**config.mk**
```make
export PLATFORM = ihp-sg13g2
export DESIGN_NAME = n25q_page_prog_seq
export DESIGN_NICKNAME = d
export VERILOG_FILES = /design/src/rtl/n25q_pkg.sv /design/src/rtl/n25q_di_xfer.sv /design/src/rtl/n25q_page_prog_seq.sv
export SDC_FILE = /design/constraint.sdc
export NUM_CORES = 1
export LEC_CHECK = 0
export BUFFER_PORTS_ARGS = -buffer_cell sg13g2_buf_2
export CAP_MARGIN = 15
export CORE_ASPECT_RATIO = 1.4
export CORE_MARGIN = 25
export CORE_UTILIZATION = 45
export CTS_CLUSTER_DIAMETER = 40
export DETAILED_ROUTE_END_ITERATION = 12
export PLACE_DENSITY = 0.73
export SKIP_CTS_REPAIR_TIMING = 1
export SYNTH_ARGS = -nofsm -noshare
export SYNTH_HDL_FRONTEND = slang
export SYNTH_SLANG_ARGS = --single-unit
```
**constraint.sdc**
```tcl
create_clock -name ifclk -period 1.8 [get_ports ifclk]
set_clock_uncertainty 0.05 [all_clocks]
set_input_delay 0.27 -clock ifclk [delete_from_list [all_inputs] [get_ports ifclk]]
set_output_delay 0.27 -clock ifclk [all_outputs]
set_load 0.02 [all_outputs]
```
**src/rtl/n25q_pkg.sv**
```systemverilog
`default_nettype none
// ============================================================================
// Module      : n25q_pkg
// Description : Shared opcodes, default terminal addresses and FSM state
//               encodings for the N25Q page-program sequencer.
// Revision    : 1.0 - initial release
// ============================================================================
package n25q_pkg;

    // N25Q command opcodes
    localparam logic [7:0]  OP_WREN = 8'h06;
    localparam logic [7:0]  OP_PP   = 8'h02;
    localparam logic [7:0]  OP_RDSR = 8'h05;

    // Default terminal addresses of the N25Q controller
    localparam logic [15:0] C_DEF_TERM_CTRL = 16'h0010;
    localparam logic [15:0] C_DEF_TERM_DATA = 16'h0011;

    // Page-program sequencer states
    typedef enum logic [3:0] {
        S_IDLE      = 4'd0,
        S_CHK_LEN   = 4'd1,
        S_WREN_CSLO = 4'd2,
        S_WREN      = 4'd3,
        S_WREN_CSHI = 4'd4,
        S_PP_CSLO   = 4'd5,
        S_PP_HDR    = 4'd6,
        S_PP_DATA   = 4'd7,
        S_PP_CSHI   = 4'd8,
        S_POLL_CSLO = 4'd9,
        S_RDSR      = 4'd10,
        S_POLL_CSHI = 4'd11,
        S_CHECK     = 4'd12,
        S_DONE      = 4'd13,
        S_ERR       = 4'd14
    } pp_state_t;

    // Single-transfer engine states
    typedef enum logic [2:0] {
        X_IDLE   = 3'd0,
        X_SETUP  = 3'd1,
        X_STROBE = 3'd2,
        X_WAIT   = 3'd3,
        X_RDY    = 3'd4,
        X_READ   = 3'd5
    } xfer_state_t;

endpackage
`default_nettype wire

```
**src/rtl/n25q_di_xfer.sv**
```systemverilog
`default_nettype none
// ============================================================================
// Module      : n25q_di_xfer
// Description : Issues one register-style transfer on the N25Q di_* bus and
//               waits for the slave to report ready. Address, mode, length
//               and data stay on the bus until the next request.
// Revision    : 1.0 - initial release
// ============================================================================
module n25q_di_xfer
    import n25q_pkg::*;
(
    input  logic        clk,
    input  logic        rst,
    input  logic        i_req,
    input  logic        i_read,
    input  logic        i_ctrl,
    input  logic [15:0] i_term,
    input  logic [31:0] i_reg,
    input  logic [31:0] i_len,
    input  logic [31:0] i_data,
    output logic        o_idle,
    output logic        o_ack,
    output logic [7:0]  o_rdata,
    output logic [15:0] o_di_term_addr,
    output logic [31:0] o_di_reg_addr,
    output logic        o_di_read_mode,
    output logic        o_di_read_req,
    output logic        o_di_read,
    output logic        o_di_write_mode,
    output logic        o_di_write,
    output logic [31:0] o_di_len,
    output logic [31:0] o_di_reg_datai,
    input  logic        i_di_read_rdy,
    input  logic        i_di_write_rdy,
    input  logic [31:0] i_di_reg_datao
);

    xfer_state_t r_state;
    xfer_state_t w_state_nxt;
    logic        r_read;
    logic        r_ctrl;
    logic [7:0]  w_last_byte;

    // The response byte is the last byte of the frame, so its lane follows the length
    always_comb begin
        w_last_byte = i_di_reg_datao[31:24];
        case (o_di_len[1:0])
            2'd1:    w_last_byte = i_di_reg_datao[7:0];
            2'd2:    w_last_byte = i_di_reg_datao[15:8];
            2'd3:    w_last_byte = i_di_reg_datao[23:16];
            default: w_last_byte = i_di_reg_datao[31:24];
        endcase
    end

    // State register, held bus fields and captured read byte
    always_ff @(posedge clk) begin
        if (rst) begin
            r_state         <= X_IDLE;
            r_read          <= 1'b0;
            r_ctrl          <= 1'b0;
            o_rdata         <= 8'd0;
            o_di_term_addr  <= 16'd0;
            o_di_reg_addr   <= 32'd0;
            o_di_read_mode  <= 1'b0;
            o_di_write_mode <= 1'b0;
            o_di_len        <= 32'd0;
            o_di_reg_datai  <= 32'd0;
        end else begin
            r_state <= w_state_nxt;
            if (r_state == X_IDLE && i_req) begin
                r_read          <= i_read;
                r_ctrl          <= i_ctrl;
                o_di_term_addr  <= i_term;
                o_di_reg_addr   <= i_reg;
                o_di_read_mode  <= i_read;
                o_di_write_mode <= ~i_read;
                o_di_len        <= i_len;
                o_di_reg_datai  <= i_data;
            end
            if (r_state == X_RDY && r_read && i_di_read_rdy) begin
                o_rdata <= w_last_byte;
            end
        end
    end

    // Next state and strobes; the slave drops ready one cycle after a strobe,
    // so the cycle after the strobe never trusts ready except for control writes
    always_comb begin
        w_state_nxt   = r_state;
        o_idle        = 1'b0;
        o_ack         = 1'b0;
        o_di_write    = 1'b0;
        o_di_read_req = 1'b0;
        o_di_read     = 1'b0;
        case (r_state)
            X_IDLE: begin
                o_idle = 1'b1;
                if (i_req) w_state_nxt = X_SETUP;
            end
            X_SETUP:  w_state_nxt = X_STROBE;
            X_STROBE: begin
                if (r_read) o_di_read_req = 1'b1;
                else        o_di_write    = 1'b1;
                w_state_nxt = X_WAIT;
            end
            X_WAIT: begin
                if (r_ctrl && i_di_write_rdy) begin
                    o_ack       = 1'b1;
                    w_state_nxt = X_IDLE;
                end else begin
                    w_state_nxt = X_RDY;
                end
            end
            X_RDY: begin
                if (r_read) begin
                    if (i_di_read_rdy) w_state_nxt = X_READ;
                end else if (i_di_write_rdy) begin
                    o_ack       = 1'b1;
                    w_state_nxt = X_IDLE;
                end
            end
            X_READ: begin
                o_di_read   = 1'b1;
                o_ack       = 1'b1;
                w_state_nxt = X_IDLE;
            end
            default: w_state_nxt = X_IDLE;
        endcase
    end

endmodule
`default_nettype wire

```
**src/rtl/n25q_page_prog_seq.sv**
```systemverilog
`default_nettype none
// ============================================================================
// Module      : n25q_page_prog_seq
// Description : Page-program sequencer for the N25Q controller: WREN frame,
//               PAGE PROGRAM frame with streamed payload, then RDSR polling
//               until the write-in-progress bit clears.
// Revision    : 1.0 - initial release
// ============================================================================
module n25q_page_prog_seq
    import n25q_pkg::*;
#(
    parameter logic [15:0] TERM_CTRL = C_DEF_TERM_CTRL,
    parameter logic [15:0] TERM_DATA = C_DEF_TERM_DATA,
    parameter logic [31:0] REG_CSB   = 32'd0,
    parameter logic [19:0] POLL_MAX  = 20'd1000000
) (
    input  logic        ifclk,
    input  logic        reset,
    input  logic        start,
    input  logic [23:0] page_addr,
    input  logic [8:0]  nbytes,
    input  logic [31:0] wr_data,
    input  logic        wr_valid,
    output logic        wr_ready,
    output logic        busy,
    output logic        done,
    output logic        error,
    output logic [7:0]  status,
    output logic [15:0] di_term_addr,
    output logic [31:0] di_reg_addr,
    output logic        di_read_mode,
    output logic        di_read_req,
    output logic        di_read,
    output logic        di_write_mode,
    output logic        di_write,
    output logic [31:0] di_len,
    output logic [31:0] di_reg_datai,
    input  logic        di_read_rdy,
    input  logic        di_write_rdy,
    input  logic [31:0] di_reg_datao
);

    pp_state_t   r_state;
    pp_state_t   w_state_nxt;
    logic [23:0] r_addr;
    logic [8:0]  r_nbytes;
    logic [6:0]  r_words_left;
    logic [19:0] r_poll_cnt;
    logic [7:0]  r_status;
    logic        r_issued;

    logic        w_x_req;
    logic        w_x_read;
    logic        w_x_ctrl;
    logic [15:0] w_x_term;
    logic [31:0] w_x_reg;
    logic [31:0] w_x_len;
    logic [31:0] w_x_data;
    logic        w_x_idle;
    logic        w_x_ack;
    logic [7:0]  w_x_rdata;
    logic        w_can_issue;
    logic        w_bad_len;
    logic [31:0] w_pp_len;

    assign w_can_issue = ~r_issued & w_x_idle;
    assign w_bad_len   = (r_nbytes == 9'd0) || (r_nbytes > 9'd256);
    assign w_pp_len    = 32'd4 + 32'(r_nbytes);
    assign status      = r_status;
    assign busy        = (r_state != S_IDLE) && (r_state != S_DONE) && (r_state != S_ERR);
    assign done        = (r_state == S_DONE);
    assign error       = (r_state == S_ERR);

    // State register
    always_ff @(posedge ifclk) begin
        if (reset) r_state <= S_IDLE;
        else       r_state <= w_state_nxt;
    end

    // Request latch, word/poll counters, issue flag and status capture
    always_ff @(posedge ifclk) begin
        if (reset) begin
            r_addr       <= 24'd0;
            r_nbytes     <= 9'd0;
            r_words_left <= 7'd0;
            r_poll_cnt   <= 20'd0;
            r_status     <= 8'd0;
            r_issued     <= 1'b0;
        end else begin
            if (r_state == S_IDLE && start) begin
                r_addr       <= page_addr;
                r_nbytes     <= nbytes;
                r_words_left <= 7'((10'(nbytes) + 10'd3) >> 2);
                r_poll_cnt   <= 20'd0;
            end
            if (w_x_ack)      r_issued <= 1'b0;
            else if (w_x_req) r_issued <= 1'b1;
            if (r_state == S_PP_DATA && w_x_ack) r_words_left <= r_words_left - 7'd1;
            if (r_state == S_RDSR && w_x_ack)    r_status     <= w_x_rdata;
            if (r_state == S_CHECK && r_status[0] && r_poll_cnt < POLL_MAX)
                r_poll_cnt <= r_poll_cnt + 20'd1;
        end
    end

    // Transfer selection per state and sequencing on transfer completion
    always_comb begin
        w_state_nxt = r_state;
        w_x_req     = 1'b0;
        w_x_read    = 1'b0;
        w_x_ctrl    = 1'b0;
        w_x_term    = TERM_DATA;
        w_x_reg     = 32'd0;
        w_x_len     = 32'd0;
        w_x_data    = 32'd0;
        wr_ready    = 1'b0;

        case (r_state)
            S_WREN_CSLO, S_PP_CSLO, S_POLL_CSLO,
            S_WREN_CSHI, S_PP_CSHI, S_POLL_CSHI: begin
                w_x_req  = w_can_issue;
                w_x_ctrl = 1'b1;
                w_x_term = TERM_CTRL;
                w_x_reg  = REG_CSB;
                w_x_len  = 32'd4;
                w_x_data = ((r_state == S_WREN_CSHI) || (r_state == S_PP_CSHI) ||
                            (r_state == S_POLL_CSHI)) ? 32'd1 : 32'd0;
            end
            S_WREN: begin
                w_x_req  = w_can_issue;
                w_x_len  = 32'd1;
                w_x_data = {24'd0, OP_WREN};
            end
            S_PP_HDR: begin
                w_x_req  = w_can_issue;
                w_x_len  = w_pp_len;
                w_x_data = {r_addr[7:0], r_addr[15:8], r_addr[23:16], OP_PP};
            end
            S_PP_DATA: begin
                wr_ready = w_can_issue && (r_words_left != 7'd0);
                w_x_req  = wr_ready && wr_valid;
                w_x_len  = w_pp_len;
                w_x_data = wr_data;
            end
            S_RDSR: begin
                w_x_req  = w_can_issue;
                w_x_read = 1'b1;
                w_x_len  = 32'd2;
                w_x_data = {24'd0, OP_RDSR};
            end
            default: ;
        endcase

        case (r_state)
            S_IDLE:      if (start) w_state_nxt = S_CHK_LEN;
            S_CHK_LEN:   w_state_nxt = w_bad_len ? S_ERR : S_WREN_CSLO;
            S_WREN_CSLO: if (w_x_ack) w_state_nxt = S_WREN;
            S_WREN:      if (w_x_ack) w_state_nxt = S_WREN_CSHI;
            S_WREN_CSHI: if (w_x_ack) w_state_nxt = S_PP_CSLO;
            S_PP_CSLO:   if (w_x_ack) w_state_nxt = S_PP_HDR;
            S_PP_HDR:    if (w_x_ack) w_state_nxt = S_PP_DATA;
            S_PP_DATA:   if (w_x_ack && r_words_left == 7'd1) w_state_nxt = S_PP_CSHI;
            S_PP_CSHI:   if (w_x_ack) w_state_nxt = S_POLL_CSLO;
            S_POLL_CSLO: if (w_x_ack) w_state_nxt = S_RDSR;
            S_RDSR:      if (w_x_ack) w_state_nxt = S_POLL_CSHI;
            S_POLL_CSHI: if (w_x_ack) w_state_nxt = S_CHECK;
            S_CHECK: begin
                if (r_status[0] && r_poll_cnt < POLL_MAX) w_state_nxt = S_POLL_CSLO;
                else if (r_status[0])                     w_state_nxt = S_ERR;
                else                                      w_state_nxt = S_DONE;
            end
            S_DONE, S_ERR: w_state_nxt = S_IDLE;
            default:       w_state_nxt = S_IDLE;
        endcase
    end

    n25q_di_xfer u_xfer (
        .clk             (ifclk),
        .rst             (reset),
        .i_req           (w_x_req),
        .i_read          (w_x_read),
        .i_ctrl          (w_x_ctrl),
        .i_term          (w_x_term),
        .i_reg           (w_x_reg),
        .i_len           (w_x_len),
        .i_data          (w_x_data),
        .o_idle          (w_x_idle),
        .o_ack           (w_x_ack),
        .o_rdata         (w_x_rdata),
        .o_di_term_addr  (di_term_addr),
        .o_di_reg_addr   (di_reg_addr),
        .o_di_read_mode  (di_read_mode),
        .o_di_read_req   (di_read_req),
        .o_di_read       (di_read),
        .o_di_write_mode (di_write_mode),
        .o_di_write      (di_write),
        .o_di_len        (di_len),
        .o_di_reg_datai  (di_reg_datai),
        .i_di_read_rdy   (di_read_rdy),
        .i_di_write_rdy  (di_write_rdy),
        .i_di_reg_datao  (di_reg_datao)
    );

endmodule
`default_nettype wire

```
==> results of run 1 <==
[state kept, by name, indices dropped and copies added, names as in the netlist]
signal and flops:
r_words_left 7, u_xfer.r_ctrl 1, r_state 4, r_issued 1, u_xfer.o_di_reg_datai 32, u_xfer.o_di_read_mode 1
u_xfer.o_di_term_addr 2, u_xfer.r_state 3, r_nbytes 9, u_xfer.o_di_write_mode 1, u_xfer.o_di_len 10, status 8
u_xfer.o_rdata 8, r_poll_cnt 20, r_addr 24
[worst min-delay path, stage by stage]
cell,delay (ps)
sg13g2_buf_2,60
sg13g2_nand2_1,30
sg13g2_a21oi_1,50
[logic make-up (layout without fill, tap and decap cells)]
logic type,Yosys count,in the layout,share of synthesized area
DFF,131,131,0.472
other,2,199,0.00107
muxes,43,43,0.0691
buffers and inverters,149,315,0.0969
xor gates and xnor gates,20,20,0.0213
and+or+nand+nor,369,369,0.233
AOI/OAI and AO/OA,154,154,0.108
[placed cells by master, fill, tap and decap left out, drive strengths merged, types with 6 or more instances in the layout]
cell | netlist | layout
tielo | 1 | 68
nor2 | 42 | 42
mux2 | 35 | 35
xnor2 | 14 | 14
nor2b | 6 | 6
nor3 | 23 | 23
a21oi | 89 | 89
mux4 | 8 | 8
tiehi | 1 | 131
nor4 | 16 | 16
buf | 131 | 290
inv | 18 | 21
and2 | 18 | 18
nand3 | 55 | 55
nand2b | 13 | 13
a21o | 7 | 7
or2 | 7 | 7
xor2 | 6 | 6
nand2 | 161 | 161
nand3b | 10 | 10
dfrbpq | 131 | 131
o21ai | 50 | 50
[power groups by stage]
stage	Clock, mW	Sequential (mW)	Combinational [mW]
after floorplan	0	4.50	1.85
after global placement	0	4.55	2.13
after detailed placement	0	4.55	2.15
after CTS	3.77	4.52	2.16
after global routing	3.93	4.55	2.42
final	3.73	4.53	2.19
[metrics by stage]
| stage | hold slack [ps] | instance area, sq um | cells | utilization | setup slack (ps) |
|---|---|---|---|---|---|
| after floorplan | 224 | 15000 | 1065 | - | 517 |
| after global placement | 231 | 15900 | 1175 | 0.532 | 274 |
| after detailed placement | 235 | 15900 | 1175 | 0.532 | 244 |
| after CTS | -1.01 | 17400 | 1227 | 0.583 | 50.6 |
| after global routing | 1.36 | 17500 | 1231 | 0.585 | 4.44 |
| final | 23.0 | 17500 | 1231 | 0.585 | 116 |
[per-layer routing]
layer,share of wire,vias to the layer above
Metal1,-,3516
Metal2,0.53,2910
Metal3,0.44,139
Metal4,0.031,0
Metal5,0,-
[final timing paths]
path	endpoint	slack, ps	depth (start not counted)
max	busy	120	5
min	r_addr[12]	20	3
max reg2reg	u_xfer.o_di_reg_datai[15]	220	7
min reg2reg	u_xfer.o_di_reg_datai[23]	240	2
[area by class of cell]
class	count	share of cell area
Clock buffer	49	0.0861
Clock inverter	3	0.000934
Inverter	18	0.00581
Multi-Input combinational cell	586	0.335
Sequential cell	131	0.367
Tie cell	199	0.0826
Timing Repair Buffer	245	0.122
==> flow_summary.html, run 1 <==
<table>
<tr><th>Metric</th><th>Value</th></tr>
<tr><th colspan="2">Status</th></tr>
<tr><td>Result of the run</td><td>finished with violations</td></tr>
<tr><td>Failing checks</td><td>fanout limit</td></tr>
<tr><th colspan="2">Pwr</th></tr>
<tr><td>P_int</td><td>7.84 mW</td></tr>
<tr><td>Comb pwr share</td><td>0.209</td></tr>
<tr><td>Power share of the clock group</td><td>0.357</td></tr>
<tr><td>Ratio of total power to cell area</td><td>598 nW/um^2</td></tr>
<tr><td>Switching power total</td><td>2.61 mW</td></tr>
<tr><td>Total power draw</td><td>10.4 mW</td></tr>
<tr><td>Worst IR drop on VDD</td><td>11.1 mV</td></tr>
<tr><td>Pleak</td><td>874 nW</td></tr>
<tr><td>Switching share of power</td><td>0.250</td></tr>
<tr><td>Power share of the sequential group</td><td>0.433</td></tr>
<tr><th colspan="2">Synthesis</th></tr>
<tr><td>Synthesized netlist cell count</td><td>868</td></tr>
<tr><td>Number of synthesis warnings</td><td>1</td></tr>
<tr><td>Library cell with the largest summed area after synthesis</td><td>sg13g2_dfrbpq_1</td></tr>
<tr><td>Most used standard cell by instance count after synthesis</td><td>sg13g2_nand2_1</td></tr>
<tr><td>Cell types occupying the most area after synthesis</td><td>sg13g2_dfrbpq_1 (47%), sg13g2_nand2_1 (8.5%), sg13g2_a21oi_1 (5.7%)</td></tr>
<tr><td>Top FF cell, synth</td><td>sg13g2_dfrbpq_1</td></tr>
<tr><td>Ranking of synthesized cells by instance count</td><td>sg13g2_nand2_1 (160), sg13g2_dfrbpq_1 (131), sg13g2_buf_1 (96)</td></tr>
<tr><td>Part of the Yosys area used for sequential elements</td><td>0.472</td></tr>
<tr><td>Avg Synthesized Cell Area</td><td>15.7 sq um</td></tr>
<tr><td>Mapped cell area</td><td>13600 sq um</td></tr>
<tr><td>Flop and latch count out of synthesis</td><td>131</td></tr>
<tr><td>Fraction of post-synthesis cell area in the top cell type by area</td><td>0.472</td></tr>
<tr><td>Synth cell types</td><td>39</td></tr>
<tr><th colspan="2">Finish</th></tr>
<tr><td>Final layout net count</td><td>1333</td></tr>
<tr><td># fillers</td><td>1610</td></tr>
<tr><td>Syn-to-layout area delta</td><td>28.4%</td></tr>
<tr><td>Area used by multi-input combinational logic</td><td>5860 sq um</td></tr>
<tr><td>Seq. cell area</td><td>6420 sq um</td></tr>
<tr><td>Diode insertion count for antenna repair</td><td>0</td></tr>
<tr><td>Share of layout cells above drive strength 1</td><td>0.192</td></tr>
<tr><th colspan="2">STA</th></tr>
<tr><td>Highest Clock Rate</td><td>0.594 GHz</td></tr>
<tr><td>Max-fanout violation count</td><td>1</td></tr>
<tr><td>Setup repair after global routing missed its margin</td><td>false</td></tr>
<tr><td>Worst rel slew slack</td><td>0.825</td></tr>
<tr><td>Final setup violation count</td><td>0</td></tr>
<tr><td>Final slew viol count</td><td>0</td></tr>
<tr><td>Final period demand of the worst path</td><td>1680 ps</td></tr>
<tr><td>Worst Max-Slew Pin Slew</td><td>438 ps</td></tr>
<tr><td>Total count of hold-check failures in the final report</td><td>0</td></tr>
<tr><td>Post-route setup TNS</td><td>0 ps</td></tr>
<tr><td>Portion of the clock cycle consumed by the worst path in the final layout</td><td>0.935</td></tr>
<tr><th colspan="2">Critical path</th></tr>
<tr><td>Category of the worst setup path capture point</td><td>primary output</td></tr>
<tr><td>Launching element type of the critical path</td><td>flip-flop</td></tr>
<tr><td>Worst Setup Path Type</td><td>flip-flop to primary output</td></tr>
<tr><td>CP Data Arrival Time</td><td>1360 ps</td></tr>
<tr><td>CP Data Required Time</td><td>1480 ps</td></tr>
<tr><td>Cell family with most CP delay</td><td>buffers and inverters</td></tr>
<tr><td>Largest stage delay on the critical path</td><td>260 ps</td></tr>
<tr><td>Critical Path Source</td><td>r_state[0]</td></tr>
<tr><td>Maximum fanout along the worst path</td><td>8</td></tr>
<tr><td>Buffering stage count on the worst path with inverters included</td><td>2</td></tr>
<tr><td>Cells along the critical path</td><td>buf_1 -&gt; nand2b_1 -&gt; a21oi_1 -&gt; nor2_1 -&gt; buf_2</td></tr>
<tr><td>Slowest stage cell, crit path</td><td>sg13g2_dfrbpq_1</td></tr>
<tr><td>Worst reg2reg path startpoint</td><td>r_state[3]</td></tr>
<tr><th colspan="2">GRT</th></tr>
<tr><td>Metal3 routing resource usage after global routing</td><td>0.130</td></tr>
<tr><td>Most used routing layer in global routing</td><td>Metal2</td></tr>
<tr><td>Largest net degree at the start of global routing</td><td>17</td></tr>
<tr><td>Grt ovf</td><td>0</td></tr>
<tr><td>Initial antenna violation count</td><td>0</td></tr>
<tr><td>Via count of the first global-routing pass</td><td>6773</td></tr>
<tr><td>Metal2 track demand over resource</td><td>0.216</td></tr>
<tr><td>First-pass GRT wire length</td><td>47800 microns</td></tr>
<tr><td>Metal4 GRT Util</td><td>0.00246</td></tr>
<tr><td>Overall global routing resource usage</td><td>0.0845</td></tr>
<tr><th colspan="2">Die</th></tr>
<tr><td>Die X-Extent</td><td>197 microns</td></tr>
<tr><td>I/O pins</td><td>232</td></tr>
<tr><td>Standard-cell rows</td><td>54</td></tr>
<tr><td>Area of the core region</td><td>29900 sq um</td></tr>
<tr><td>Full die area</td><td>50400 sq um</td></tr>
<tr><td>DIE HEIGHT</td><td>256 microns</td></tr>
<tr><td>Initial Utilization</td><td>0.455</td></tr>
<tr><td>Tap cell count</td><td>0</td></tr>
<tr><th colspan="2">Routing</th></tr>
<tr><td>Routed wl Metal3</td><td>14000 microns</td></tr>
<tr><td>Wl on Metal2</td><td>17100 microns</td></tr>
<tr><td>Number of remaining DRC errors</td><td>0</td></tr>
<tr><td>DRT Pass-1 Iters</td><td>4</td></tr>
<tr><td>DR iter-0 viols</td><td>456</td></tr>
<tr><td>Vias/cell</td><td>5.33</td></tr>
<tr><td>Routed wire length</td><td>32100 microns</td></tr>
<tr><td>Via count</td><td>6565</td></tr>
<tr><td>Average wire per cell in the routed design</td><td>26.1 microns</td></tr>
<tr><td>Number of antenna-violating nets in the routed design</td><td>0</td></tr>
<tr><td>Length of routed Metal4 wiring</td><td>992 microns</td></tr>
<tr><th colspan="2">Clock tree</th></tr>
<tr><td>Clock transition at path regs</td><td>30 ps</td></tr>
<tr><td>Maximum clock insertion buffer count</td><td>3</td></tr>
<tr><td>CTS sink count</td><td>131</td></tr>
<tr><td>Root buffer cell</td><td>sg13g2_buf_8</td></tr>
<tr><td>Clock tree from TritonCTS</td><td>built</td></tr>
<tr><td>Later-pin clock latency in the skew report</td><td>370 ps</td></tr>
<tr><td>TritonCTS Buffers</td><td>49</td></tr>
<tr><td>Max H-tree Level</td><td>5</td></tr>
<tr><th colspan="2">Worst hold path</th></tr>
<tr><td>Min-Delay Startpoint</td><td>page_addr[12]</td></tr>
<tr><td>Hold Crit Class</td><td>primary input to flip-flop</td></tr>
<tr><th colspan="2">Placed design</th></tr>
<tr><td>HPWL after DPL</td><td>26000 microns</td></tr>
<tr><td>Routability congestion estimate from global placement</td><td>0.605</td></tr>
<tr><td>Port Buffers</td><td>163</td></tr>
<tr><th colspan="2">Flow run</th></tr>
<tr><td>Max-cap violations</td><td>0</td></tr>
</table>
Power figures use the tool's default switching activity.
==> inputs of run 2 (changes only) <==
- CORE_UTILIZATION: 45 -> 43
- PLACE_DENSITY: 0.73 -> 0.7
==> run 2 against run 1 <==
The flow still finishes with violations (fanout limit). Power rose by 1.4%. Global-route usage is 0.36 points lower. Combinational power increased by 6%. Clock power is essentially flat. Worst hold slack better by 3.8 ps. Setup slack improved by 47 ps. Register-to-register slack got worse by 60 ps. Critical path depth up 3. Critical path type is now flip-flop to flip-flop. Largest power group unchanged.
==> flow_summary.html, run 2 (synthesis gave the netlist of run 1 again) <==
<table>
<tr><th>Metric</th><th>Value</th></tr>
<tr><th colspan="2">Routing</th></tr>
<tr><td>DRT Pass-1 Iters</td><td>4 (unchanged)</td></tr>
<tr><td>Number of remaining DRC errors</td><td>0 (unchanged)</td></tr>
<tr><td>DR iter-0 viols</td><td>394 (-14%)</td></tr>
<tr><td>Via count</td><td>6637 (+1.1%)</td></tr>
<tr><td>Average wire per cell in the routed design</td><td>25.7 microns (-1.4%)</td></tr>
<tr><td>Vias/cell</td><td>5.32 (-0.28%)</td></tr>
<tr><td>Routed wire length</td><td>32100 microns (about the same)</td></tr>
<tr><td>Number of antenna-violating nets in the routed design</td><td>0 (unchanged)</td></tr>
<tr><th colspan="2">Finish</th></tr>
<tr><td>Area used by multi-input combinational logic</td><td>5870 sq um (+0.19%)</td></tr>
<tr><td>Share of layout cells above drive strength 1</td><td>0.188 (-0.00341)</td></tr>
<tr><td># fillers</td><td>1704 (+5.8%)</td></tr>
<tr><td>Flip-flop count of the largest register, all copies and words added</td><td>32 (unchanged)</td></tr>
<tr><td>Diode insertion count for antenna repair</td><td>0 (unchanged)</td></tr>
<tr><td>Seq. cell area</td><td>6420 sq um (unchanged)</td></tr>
<tr><td>Final layout net count</td><td>1350 (+1.3%)</td></tr>
<tr><td>Largest registers</td><td>u_xfer.o_di_reg_datai (32), r_addr (24), r_poll_cnt (20)</td></tr>
<tr><td>Top library cells by usage in the layout, fill and taps aside</td><td>sg13g2_buf_2 (168), sg13g2_nand2_1 (160), sg13g2_dfrbpq_1 (131), sg13g2_tiehi (131), sg13g2_a21oi_1 (86)</td></tr>
<tr><td>Most flop-heavy register</td><td>u_xfer.o_di_reg_datai</td></tr>
<tr><td>Most frequent standard cell in the layout excluding fill and tap cells</td><td>sg13g2_buf_2</td></tr>
<tr><td>Syn-to-layout area delta</td><td>30.0%</td></tr>
<tr><th colspan="2">STA</th></tr>
<tr><td>Post-route setup TNS</td><td>0 ps (unchanged)</td></tr>
<tr><td>Final setup violation count</td><td>0 (unchanged)</td></tr>
<tr><td>Worst rel slew slack</td><td>0.858 (+0.0329)</td></tr>
<tr><td>Portion of the clock cycle consumed by the worst path in the final layout</td><td>0.909 (-0.0258)</td></tr>
<tr><td>Final period demand of the worst path</td><td>1640 ps (-46.5 ps)</td></tr>
<tr><td>Setup repair after global routing missed its margin</td><td>false</td></tr>
<tr><td>Worst Max-Slew Pin Slew</td><td>356 ps (-82.5 ps)</td></tr>
<tr><td>Minimum setup slack in the final design</td><td>163 ps (+46.5 ps)</td></tr>
<tr><td>Final slew viol count</td><td>0 (unchanged)</td></tr>
<tr><td>Highest Clock Rate</td><td>0.611 GHz (+2.8%)</td></tr>
<tr><td>Max-fanout violation count</td><td>1 (unchanged)</td></tr>
<tr><td>Total count of hold-check failures in the final report</td><td>0 (unchanged)</td></tr>
<tr><th colspan="2">GRT</th></tr>
<tr><td>Metal4 GRT Util</td><td>0.00292 (+0.000461)</td></tr>
<tr><td>Via count of the first global-routing pass</td><td>6753 (-0.30%)</td></tr>
<tr><td>First-pass GRT wire length</td><td>47500 microns (-0.59%)</td></tr>
<tr><td>Grt ovf</td><td>0 (unchanged)</td></tr>
<tr><td>Metal2 track demand over resource</td><td>0.208 (-0.00744)</td></tr>
<tr><td>Metal3 routing resource usage after global routing</td><td>0.121 (-0.00881)</td></tr>
<tr><td>Largest net degree at the start of global routing</td><td>17 (unchanged)</td></tr>
<tr><td>Overall global routing resource usage</td><td>0.0809 (-0.00362)</td></tr>
<tr><td>Most used routing layer in global routing</td><td>Metal2</td></tr>
<tr><td>Initial antenna violation count</td><td>0 (unchanged)</td></tr>
<tr><th colspan="2">Critical path</th></tr>
<tr><td>Launching element type of the critical path</td><td>flip-flop</td></tr>
<tr><td>Worst Setup Path Type</td><td>flip-flop to flip-flop</td></tr>
<tr><td>Category of the worst setup path capture point</td><td>flip-flop</td></tr>
<tr><td>Maximum fanout along the worst path</td><td>8 (unchanged)</td></tr>
<tr><td>Critical R2R Capture</td><td>u_xfer.o_di_reg_datai[3]</td></tr>
<tr><td>CP Data Required Time</td><td>1980 ps (+500 ps)</td></tr>
<tr><td>CP Data Arrival Time</td><td>1820 ps (+460 ps)</td></tr>
<tr><td>Minimum setup slack among reg-to-reg paths</td><td>160 ps (-60 ps)</td></tr>
<tr><td>Worst reg2reg path startpoint</td><td>r_state[3]</td></tr>
<tr><td>Number of cells on the worst reg-to-reg path</td><td>8 (+1)</td></tr>
<tr><th colspan="2">Placed design</th></tr>
<tr><td>HPWL after DPL</td><td>25700 microns (-1.0%)</td></tr>
<tr><td>Placement Setup Slack</td><td>183 ps (-60.9 ps)</td></tr>
<tr><td>Routability congestion estimate from global placement</td><td>0.602 (-0.59%)</td></tr>
<tr><td>Port Buffers</td><td>163 (unchanged)</td></tr>
<tr><th colspan="2">Clock tree</th></tr>
<tr><td>Max H-tree Level</td><td>5 (unchanged)</td></tr>
<tr><td>TritonCTS Buffers</td><td>49 (unchanged)</td></tr>
<tr><td>Later-pin clock latency in the skew report</td><td>370 ps (about the same)</td></tr>
<tr><td>CTS sink count</td><td>131 (unchanged)</td></tr>
<tr><td>Maximum clock insertion buffer count</td><td>3 (unchanged)</td></tr>
<tr><td>Clock tree from TritonCTS</td><td>built</td></tr>
<tr><td>Clock transition at path regs</td><td>20 ps (about the same)</td></tr>
<tr><td>Root buffer cell</td><td>sg13g2_buf_8</td></tr>
<tr><th colspan="2">Pwr</th></tr>
<tr><td>Pleak</td><td>939 nW (+7.5%)</td></tr>
<tr><td>Worst IR drop on VDD</td><td>12.8 mV (+15%)</td></tr>
<tr><td>Ratio of total power to cell area</td><td>598 nW/um^2 (+0.12%)</td></tr>
<tr><th colspan="2">Status</th></tr>
<tr><td>Result of the run</td><td>finished with violations</td></tr>
<tr><td>Failing checks</td><td>fanout limit</td></tr>
<tr><th colspan="2">Die</th></tr>
<tr><td>Standard-cell rows</td><td>55 (+1.9%)</td></tr>
<tr><td>Area of the core region</td><td>31100 sq um (+4.2%)</td></tr>
<tr><td>Die X-Extent</td><td>200 microns (+1.7%)</td></tr>
<tr><td>Tap cell count</td><td>0 (unchanged)</td></tr>
<tr><td>Full die area</td><td>52200 sq um (+3.6%)</td></tr>
<tr><td>DIE HEIGHT</td><td>261 microns (+1.8%)</td></tr>
<tr><td>Initial Utilization</td><td>0.437 (-0.0183)</td></tr>
<tr><td>I/O pins</td><td>232 (unchanged)</td></tr>
<tr><th colspan="2">Worst hold path</th></tr>
<tr><td>Hold Crit Class</td><td>primary input to flip-flop</td></tr>
<tr><td>Min-Delay Startpoint</td><td>page_addr[22]</td></tr>
<tr><td>Endpoint, Worst Hold</td><td>r_addr[22]</td></tr>
<tr><td>Hold Path Stages</td><td>3 (unchanged)</td></tr>
<tr><th colspan="2">Flow run</th></tr>
<tr><td>Max-cap violations</td><td>0 (unchanged)</td></tr>
</table>
## run 2: cell types whose count changed in the layout (fill, tap and decap cells not counted), sizes merged
| cell | before | now |
|---|---|---|
| buf | 290 | 302 |
| dlygate4sd3 | 4 | 9 |
## run 2: critical path: stages (launching register included)
cell and delay, ps:
sg13g2_dfrbpq_1 270, sg13g2_or2_1 180, sg13g2_nor2_1 70, sg13g2_a21o_1 140
sg13g2_a21oi_1 220, sg13g2_buf_1 180, sg13g2_buf_1 190, sg13g2_nand3_1 130
sg13g2_a21oi_1 90
## run 2: stage by stage
stage / hold WS (ps) / utilization / total power [mW] / instances / instance area [sq um]
after floorplan: 224 / - / 6.35 / 1065 / 15000
after global placement: 232 / 0.515 / 6.82 / 1187 / 16000
after detailed placement: 235 / 0.515 / 6.84 / 1187 / 16000
after CTS: 5.21 / 0.563 / 10.6 / 1239 / 17500
after global routing: 2.50 / 0.568 / 11.1 / 1248 / 17700
final: 26.9 / 0.568 / 10.6 / 1248 / 17700
## run 2: cell type report
class,instances,share of cell area
clock inverter,3,0.000923
tie,199,0.0816
clock buffer,49,0.0850
sequential,131,0.363
multi-input combinational,586,0.332
timing repair buffer,262,0.132
inverter,18,0.00574
## run 2: worst max-delay path by stage
stage	endpoint	from	slack [ps]
after floorplan	status[0]	u_xfer.o_di_read_mode	520
after global placement	u_xfer.o_di_reg_datai[3]	r_state[3]	230
after detailed placement	u_xfer.o_di_reg_datai[3]	u_xfer.r_state[0]	180
after CTS	wr_ready	u_xfer.r_state[0]	8
after global routing	wr_ready	u_xfer.r_state[0]	30
final	u_xfer.o_di_reg_datai[3]	r_state[3]	160
## run 2: routing by layer
metal / wire [microns] / up-vias / part of all wire
Metal4: 971 / 0 / 0.030
Metal1: - / 3563 / -
Metal5: 0 / - / 0
Metal3: 13500 / 137 / 0.42
Metal2: 17600 / 2937 / 0.55
## run 2: where the power goes
part,internal (mW),switching [mW]
registers,4.36,0.171
clock network,2.63,1.09
logic,0.959,1.37
total,7.96,2.63
==> inputs of run 3 (changes only) <==
- CAP_MARGIN: 15 -> 20
- REMOVE_ABC_BUFFERS: not set -> 1
==> run 3 against run 2 <==
The flow still finishes with violations (fanout limit). Clock power about the same. Largest power group unchanged. Critical endpoint is now busy. Largest cell class unchanged. Global-route usage fell by 0.21 points. Setup slack improved by 19 ps. Non-clock buffer count shrank 11. Power fell by 1.3%. Routed wire length down 2.4%.
==> flow_summary.html, run 3 (synthesis gave the netlist of run 1 again) <==
<table>
<tr><th>Metric</th><th>Value</th></tr>
<tr><th colspan="2">Finish</th></tr>
<tr><td>Largest registers</td><td>u_xfer.o_di_reg_datai (32), r_addr (24), r_poll_cnt (20)</td></tr>
<tr><td>Top library cells by usage in the layout, fill and taps aside</td><td>sg13g2_buf_2 (167), sg13g2_nand2_1 (160), sg13g2_dfrbpq_1 (131), sg13g2_tiehi (131), sg13g2_a21oi_1 (86)</td></tr>
<tr><td>Most frequent standard cell in the layout excluding fill and tap cells</td><td>sg13g2_buf_2</td></tr>
<tr><td>Final std cells w/o fill</td><td>1237 (-0.88%)</td></tr>
<tr><td>Final layout net count</td><td>1339 (-0.81%)</td></tr>
<tr><td># fillers</td><td>1763 (+3.5%)</td></tr>
<tr><td>Share of layout cells above drive strength 1</td><td>0.188 (about the same)</td></tr>
<tr><td>Area used by multi-input combinational logic</td><td>5860 sq um (-0.19%)</td></tr>
<tr><td>Diode insertion count for antenna repair</td><td>0 (unchanged)</td></tr>
<tr><td>Syn-to-layout area delta</td><td>28.8%</td></tr>
<tr><td>Final instance area</td><td>17500 sq um (-0.98%)</td></tr>
<tr><td>Seq. cell area</td><td>6420 sq um (unchanged)</td></tr>
<tr><td>Most flop-heavy register</td><td>u_xfer.o_di_reg_datai</td></tr>
<tr><td>Flip-flop count of the largest register, all copies and words added</td><td>32 (unchanged)</td></tr>
<tr><th colspan="2">Routing</th></tr>
<tr><td>Via count</td><td>6470 (-2.5%)</td></tr>
<tr><td>Routed wire length</td><td>31300 microns (-2.4%)</td></tr>
<tr><td>Number of antenna-violating nets in the routed design</td><td>0 (unchanged)</td></tr>
<tr><td>Vias/cell</td><td>5.23 (-1.6%)</td></tr>
<tr><td>DRT Pass-1 Iters</td><td>4 (unchanged)</td></tr>
<tr><td>Routed wl Metal3</td><td>13300 microns (-1.9%)</td></tr>
<tr><td>DR iter-0 viols</td><td>391 (-0.76%)</td></tr>
<tr><td>Length of routed Metal4 wiring</td><td>1010 microns (+4.4%)</td></tr>
<tr><td>Average wire per cell in the routed design</td><td>25.3 microns (-1.6%)</td></tr>
<tr><td>Number of remaining DRC errors</td><td>0 (unchanged)</td></tr>
<tr><td>Wl on Metal2</td><td>17000 microns (-3.2%)</td></tr>
<tr><th colspan="2">Clock tree</th></tr>
<tr><td>Clock transition at path regs</td><td>30 ps (about the same)</td></tr>
<tr><td>CTS sink count</td><td>131 (unchanged)</td></tr>
<tr><td>Clock tree from TritonCTS</td><td>built</td></tr>
<tr><td>Max H-tree Level</td><td>5 (unchanged)</td></tr>
<tr><td>Maximum clock insertion buffer count</td><td>3 (unchanged)</td></tr>
<tr><td>Later-pin clock latency in the skew report</td><td>360 ps (about the same)</td></tr>
<tr><td>TritonCTS Buffers</td><td>49 (unchanged)</td></tr>
<tr><td>Root buffer cell</td><td>sg13g2_buf_8</td></tr>
<tr><th colspan="2">STA</th></tr>
<tr><td>Max-fanout violation count</td><td>1 (unchanged)</td></tr>
<tr><td>Final setup violation count</td><td>0 (unchanged)</td></tr>
<tr><td>Final period demand of the worst path</td><td>1620 ps (-19.0 ps)</td></tr>
<tr><td>Setup repair after global routing missed its margin</td><td>false</td></tr>
<tr><td>Worst rel slew slack</td><td>0.821 (-0.0370)</td></tr>
<tr><td>Highest Clock Rate</td><td>0.618 GHz (+1.2%)</td></tr>
<tr><td>Post-route setup TNS</td><td>0 ps (unchanged)</td></tr>
<tr><td>Worst hold slack</td><td>27.6 ps (+0.701 ps)</td></tr>
<tr><td>Portion of the clock cycle consumed by the worst path in the final layout</td><td>0.899 (-0.0106)</td></tr>
<tr><td>Total count of hold-check failures in the final report</td><td>0 (unchanged)</td></tr>
<tr><td>Worst Max-Slew Pin Slew</td><td>448 ps (+92.7 ps)</td></tr>
<tr><td>Final slew viol count</td><td>0 (unchanged)</td></tr>
<tr><th colspan="2">Worst hold path</th></tr>
<tr><td>Min-Delay Startpoint</td><td>page_addr[1]</td></tr>
<tr><td>Endpoint, Worst Hold</td><td>r_addr[1]</td></tr>
<tr><td>Hold Crit Class</td><td>primary input to flip-flop</td></tr>
<tr><td>Hold Path Stages</td><td>3 (unchanged)</td></tr>
<tr><th colspan="2">GRT</th></tr>
<tr><td>Overall global routing resource usage</td><td>0.0788 (-0.00205)</td></tr>
<tr><td>First-pass GRT wire length</td><td>46500 microns (-2.3%)</td></tr>
<tr><td>Via count of the first global-routing pass</td><td>6629 (-1.8%)</td></tr>
<tr><td>Initial antenna violation count</td><td>0 (unchanged)</td></tr>
<tr><td>Grt ovf</td><td>0 (unchanged)</td></tr>
<tr><td>Largest net degree at the start of global routing</td><td>17 (unchanged)</td></tr>
<tr><th colspan="2">Placed design</th></tr>
<tr><td>Routability congestion estimate from global placement</td><td>0.589 (-2.1%)</td></tr>
<tr><td>Number of placed cells counting well taps</td><td>1185 (-0.17%)</td></tr>
<tr><td>Placement Cell Area</td><td>16000 sq um (-0.10%)</td></tr>
<tr><td>Port Buffers</td><td>163 (unchanged)</td></tr>
<tr><td>HPWL after DPL</td><td>25700 microns (-0.29%)</td></tr>
<tr><th colspan="2">Critical path</th></tr>
<tr><td>Launching element type of the critical path</td><td>flip-flop</td></tr>
<tr><td>Worst Setup Path Type</td><td>flip-flop to primary output</td></tr>
<tr><td>CP Data Arrival Time</td><td>1300 ps (-520 ps)</td></tr>
<tr><td>Worst reg2reg path startpoint</td><td>r_state[1]</td></tr>
<tr><td>Category of the worst setup path capture point</td><td>primary output</td></tr>
<tr><td>Minimum setup slack among reg-to-reg paths</td><td>220 ps (+60 ps)</td></tr>
<tr><td>Number of cells on the worst reg-to-reg path</td><td>7 (-1)</td></tr>
<tr><td>Critical R2R Capture</td><td>r_words_left[5]</td></tr>
<tr><td>CP Data Required Time</td><td>1480 ps (-500 ps)</td></tr>
<tr><td>Maximum fanout along the worst path</td><td>8 (unchanged)</td></tr>
<tr><th colspan="2">Pwr</th></tr>
<tr><td>Worst IR drop on VDD</td><td>9.18 mV (-28%)</td></tr>
<tr><td>Pleak</td><td>938 nW (-0.12%)</td></tr>
<tr><td>Ratio of total power to cell area</td><td>596 nW/um^2 (-0.36%)</td></tr>
<tr><th colspan="2">Die</th></tr>
<tr><td>Full die area</td><td>52200 sq um (unchanged)</td></tr>
<tr><td>I/O pins</td><td>232 (unchanged)</td></tr>
<tr><td>Area of the core region</td><td>31100 sq um (unchanged)</td></tr>
<tr><td>Standard-cell rows</td><td>55 (unchanged)</td></tr>
<tr><td>DIE HEIGHT</td><td>261 microns (unchanged)</td></tr>
<tr><td>Tap cell count</td><td>0 (unchanged)</td></tr>
<tr><td>Initial Utilization</td><td>0.437 (unchanged)</td></tr>
<tr><td>Die X-Extent</td><td>200 microns (unchanged)</td></tr>
<tr><th colspan="2">Flow run</th></tr>
<tr><td>Max-cap violations</td><td>0 (unchanged)</td></tr>
<tr><th colspan="2">Status</th></tr>
<tr><td>Failing checks</td><td>fanout limit</td></tr>
<tr><td>Result of the run</td><td>finished with violations</td></tr>
</table>
## run 3: worst max-delay path by stage
stage | to | slack, ps | startpoint | cells after the start
floorplan | u_xfer.o_di_len[9] | -1270 | r_state[0] | 6
global placement | r_words_left[0] | 280 | r_state[1] | 7
detailed placement | r_words_left[5] | 220 | r_state[1] | 7
CTS | busy | 140 | r_state[1] | 5
global route | busy | 80 | r_state[1] | 5
finish | busy | 180 | r_state[1] | 5
## run 3: layout make-up
| type | instances | share of cell area |
|---|---|---|
| Clock buffer | 49 | 0.0858 |
| Clock inverter | 3 | 0.000932 |
| Tie cell | 199 | 0.0824 |
| Timing Repair Buffer | 251 | 0.124 |
| Multi-Input combinational cell | 586 | 0.334 |
| Inverter | 18 | 0.00580 |
| Sequential cell | 131 | 0.366 |
## run 3: worst max-delay path: stages (launching register included)
cell and delay, ps:
sg13g2_dfrbpq_1 260, sg13g2_buf_1 200, sg13g2_nand2b_1 170, sg13g2_a21oi_1 90
sg13g2_nor2_1 90, sg13g2_buf_2 130
## run 3: routing by layer
layer | part of all wire | vias up | GRT usage
Metal1 | - | 3538 | -
Metal2 | 0.54 | 2802 | 0.203
Metal3 | 0.42 | 130 | 0.119
Metal4 | 0.032 | 0 | 0.00100
Metal5 | 0 | - | 0
## run 3: through the flow
step | util | total power [mW] | worst slack [ps]
after floorplan | - | 5.91 | -1270
after global placement | 0.514 | 6.75 | 280
after detailed placement | 0.514 | 6.77 | 222
after CTS | 0.563 | 10.5 | 142
after global routing | 0.563 | 10.9 | 75.8
final | 0.563 | 10.4 | 182
## run 3: power breakdown
| part | switching, mW | internal (mW) |
|---|---|---|
| clock | 1.07 | 2.63 |
| combinational | 1.34 | 0.878 |
| sequential | 0.167 | 4.36 |
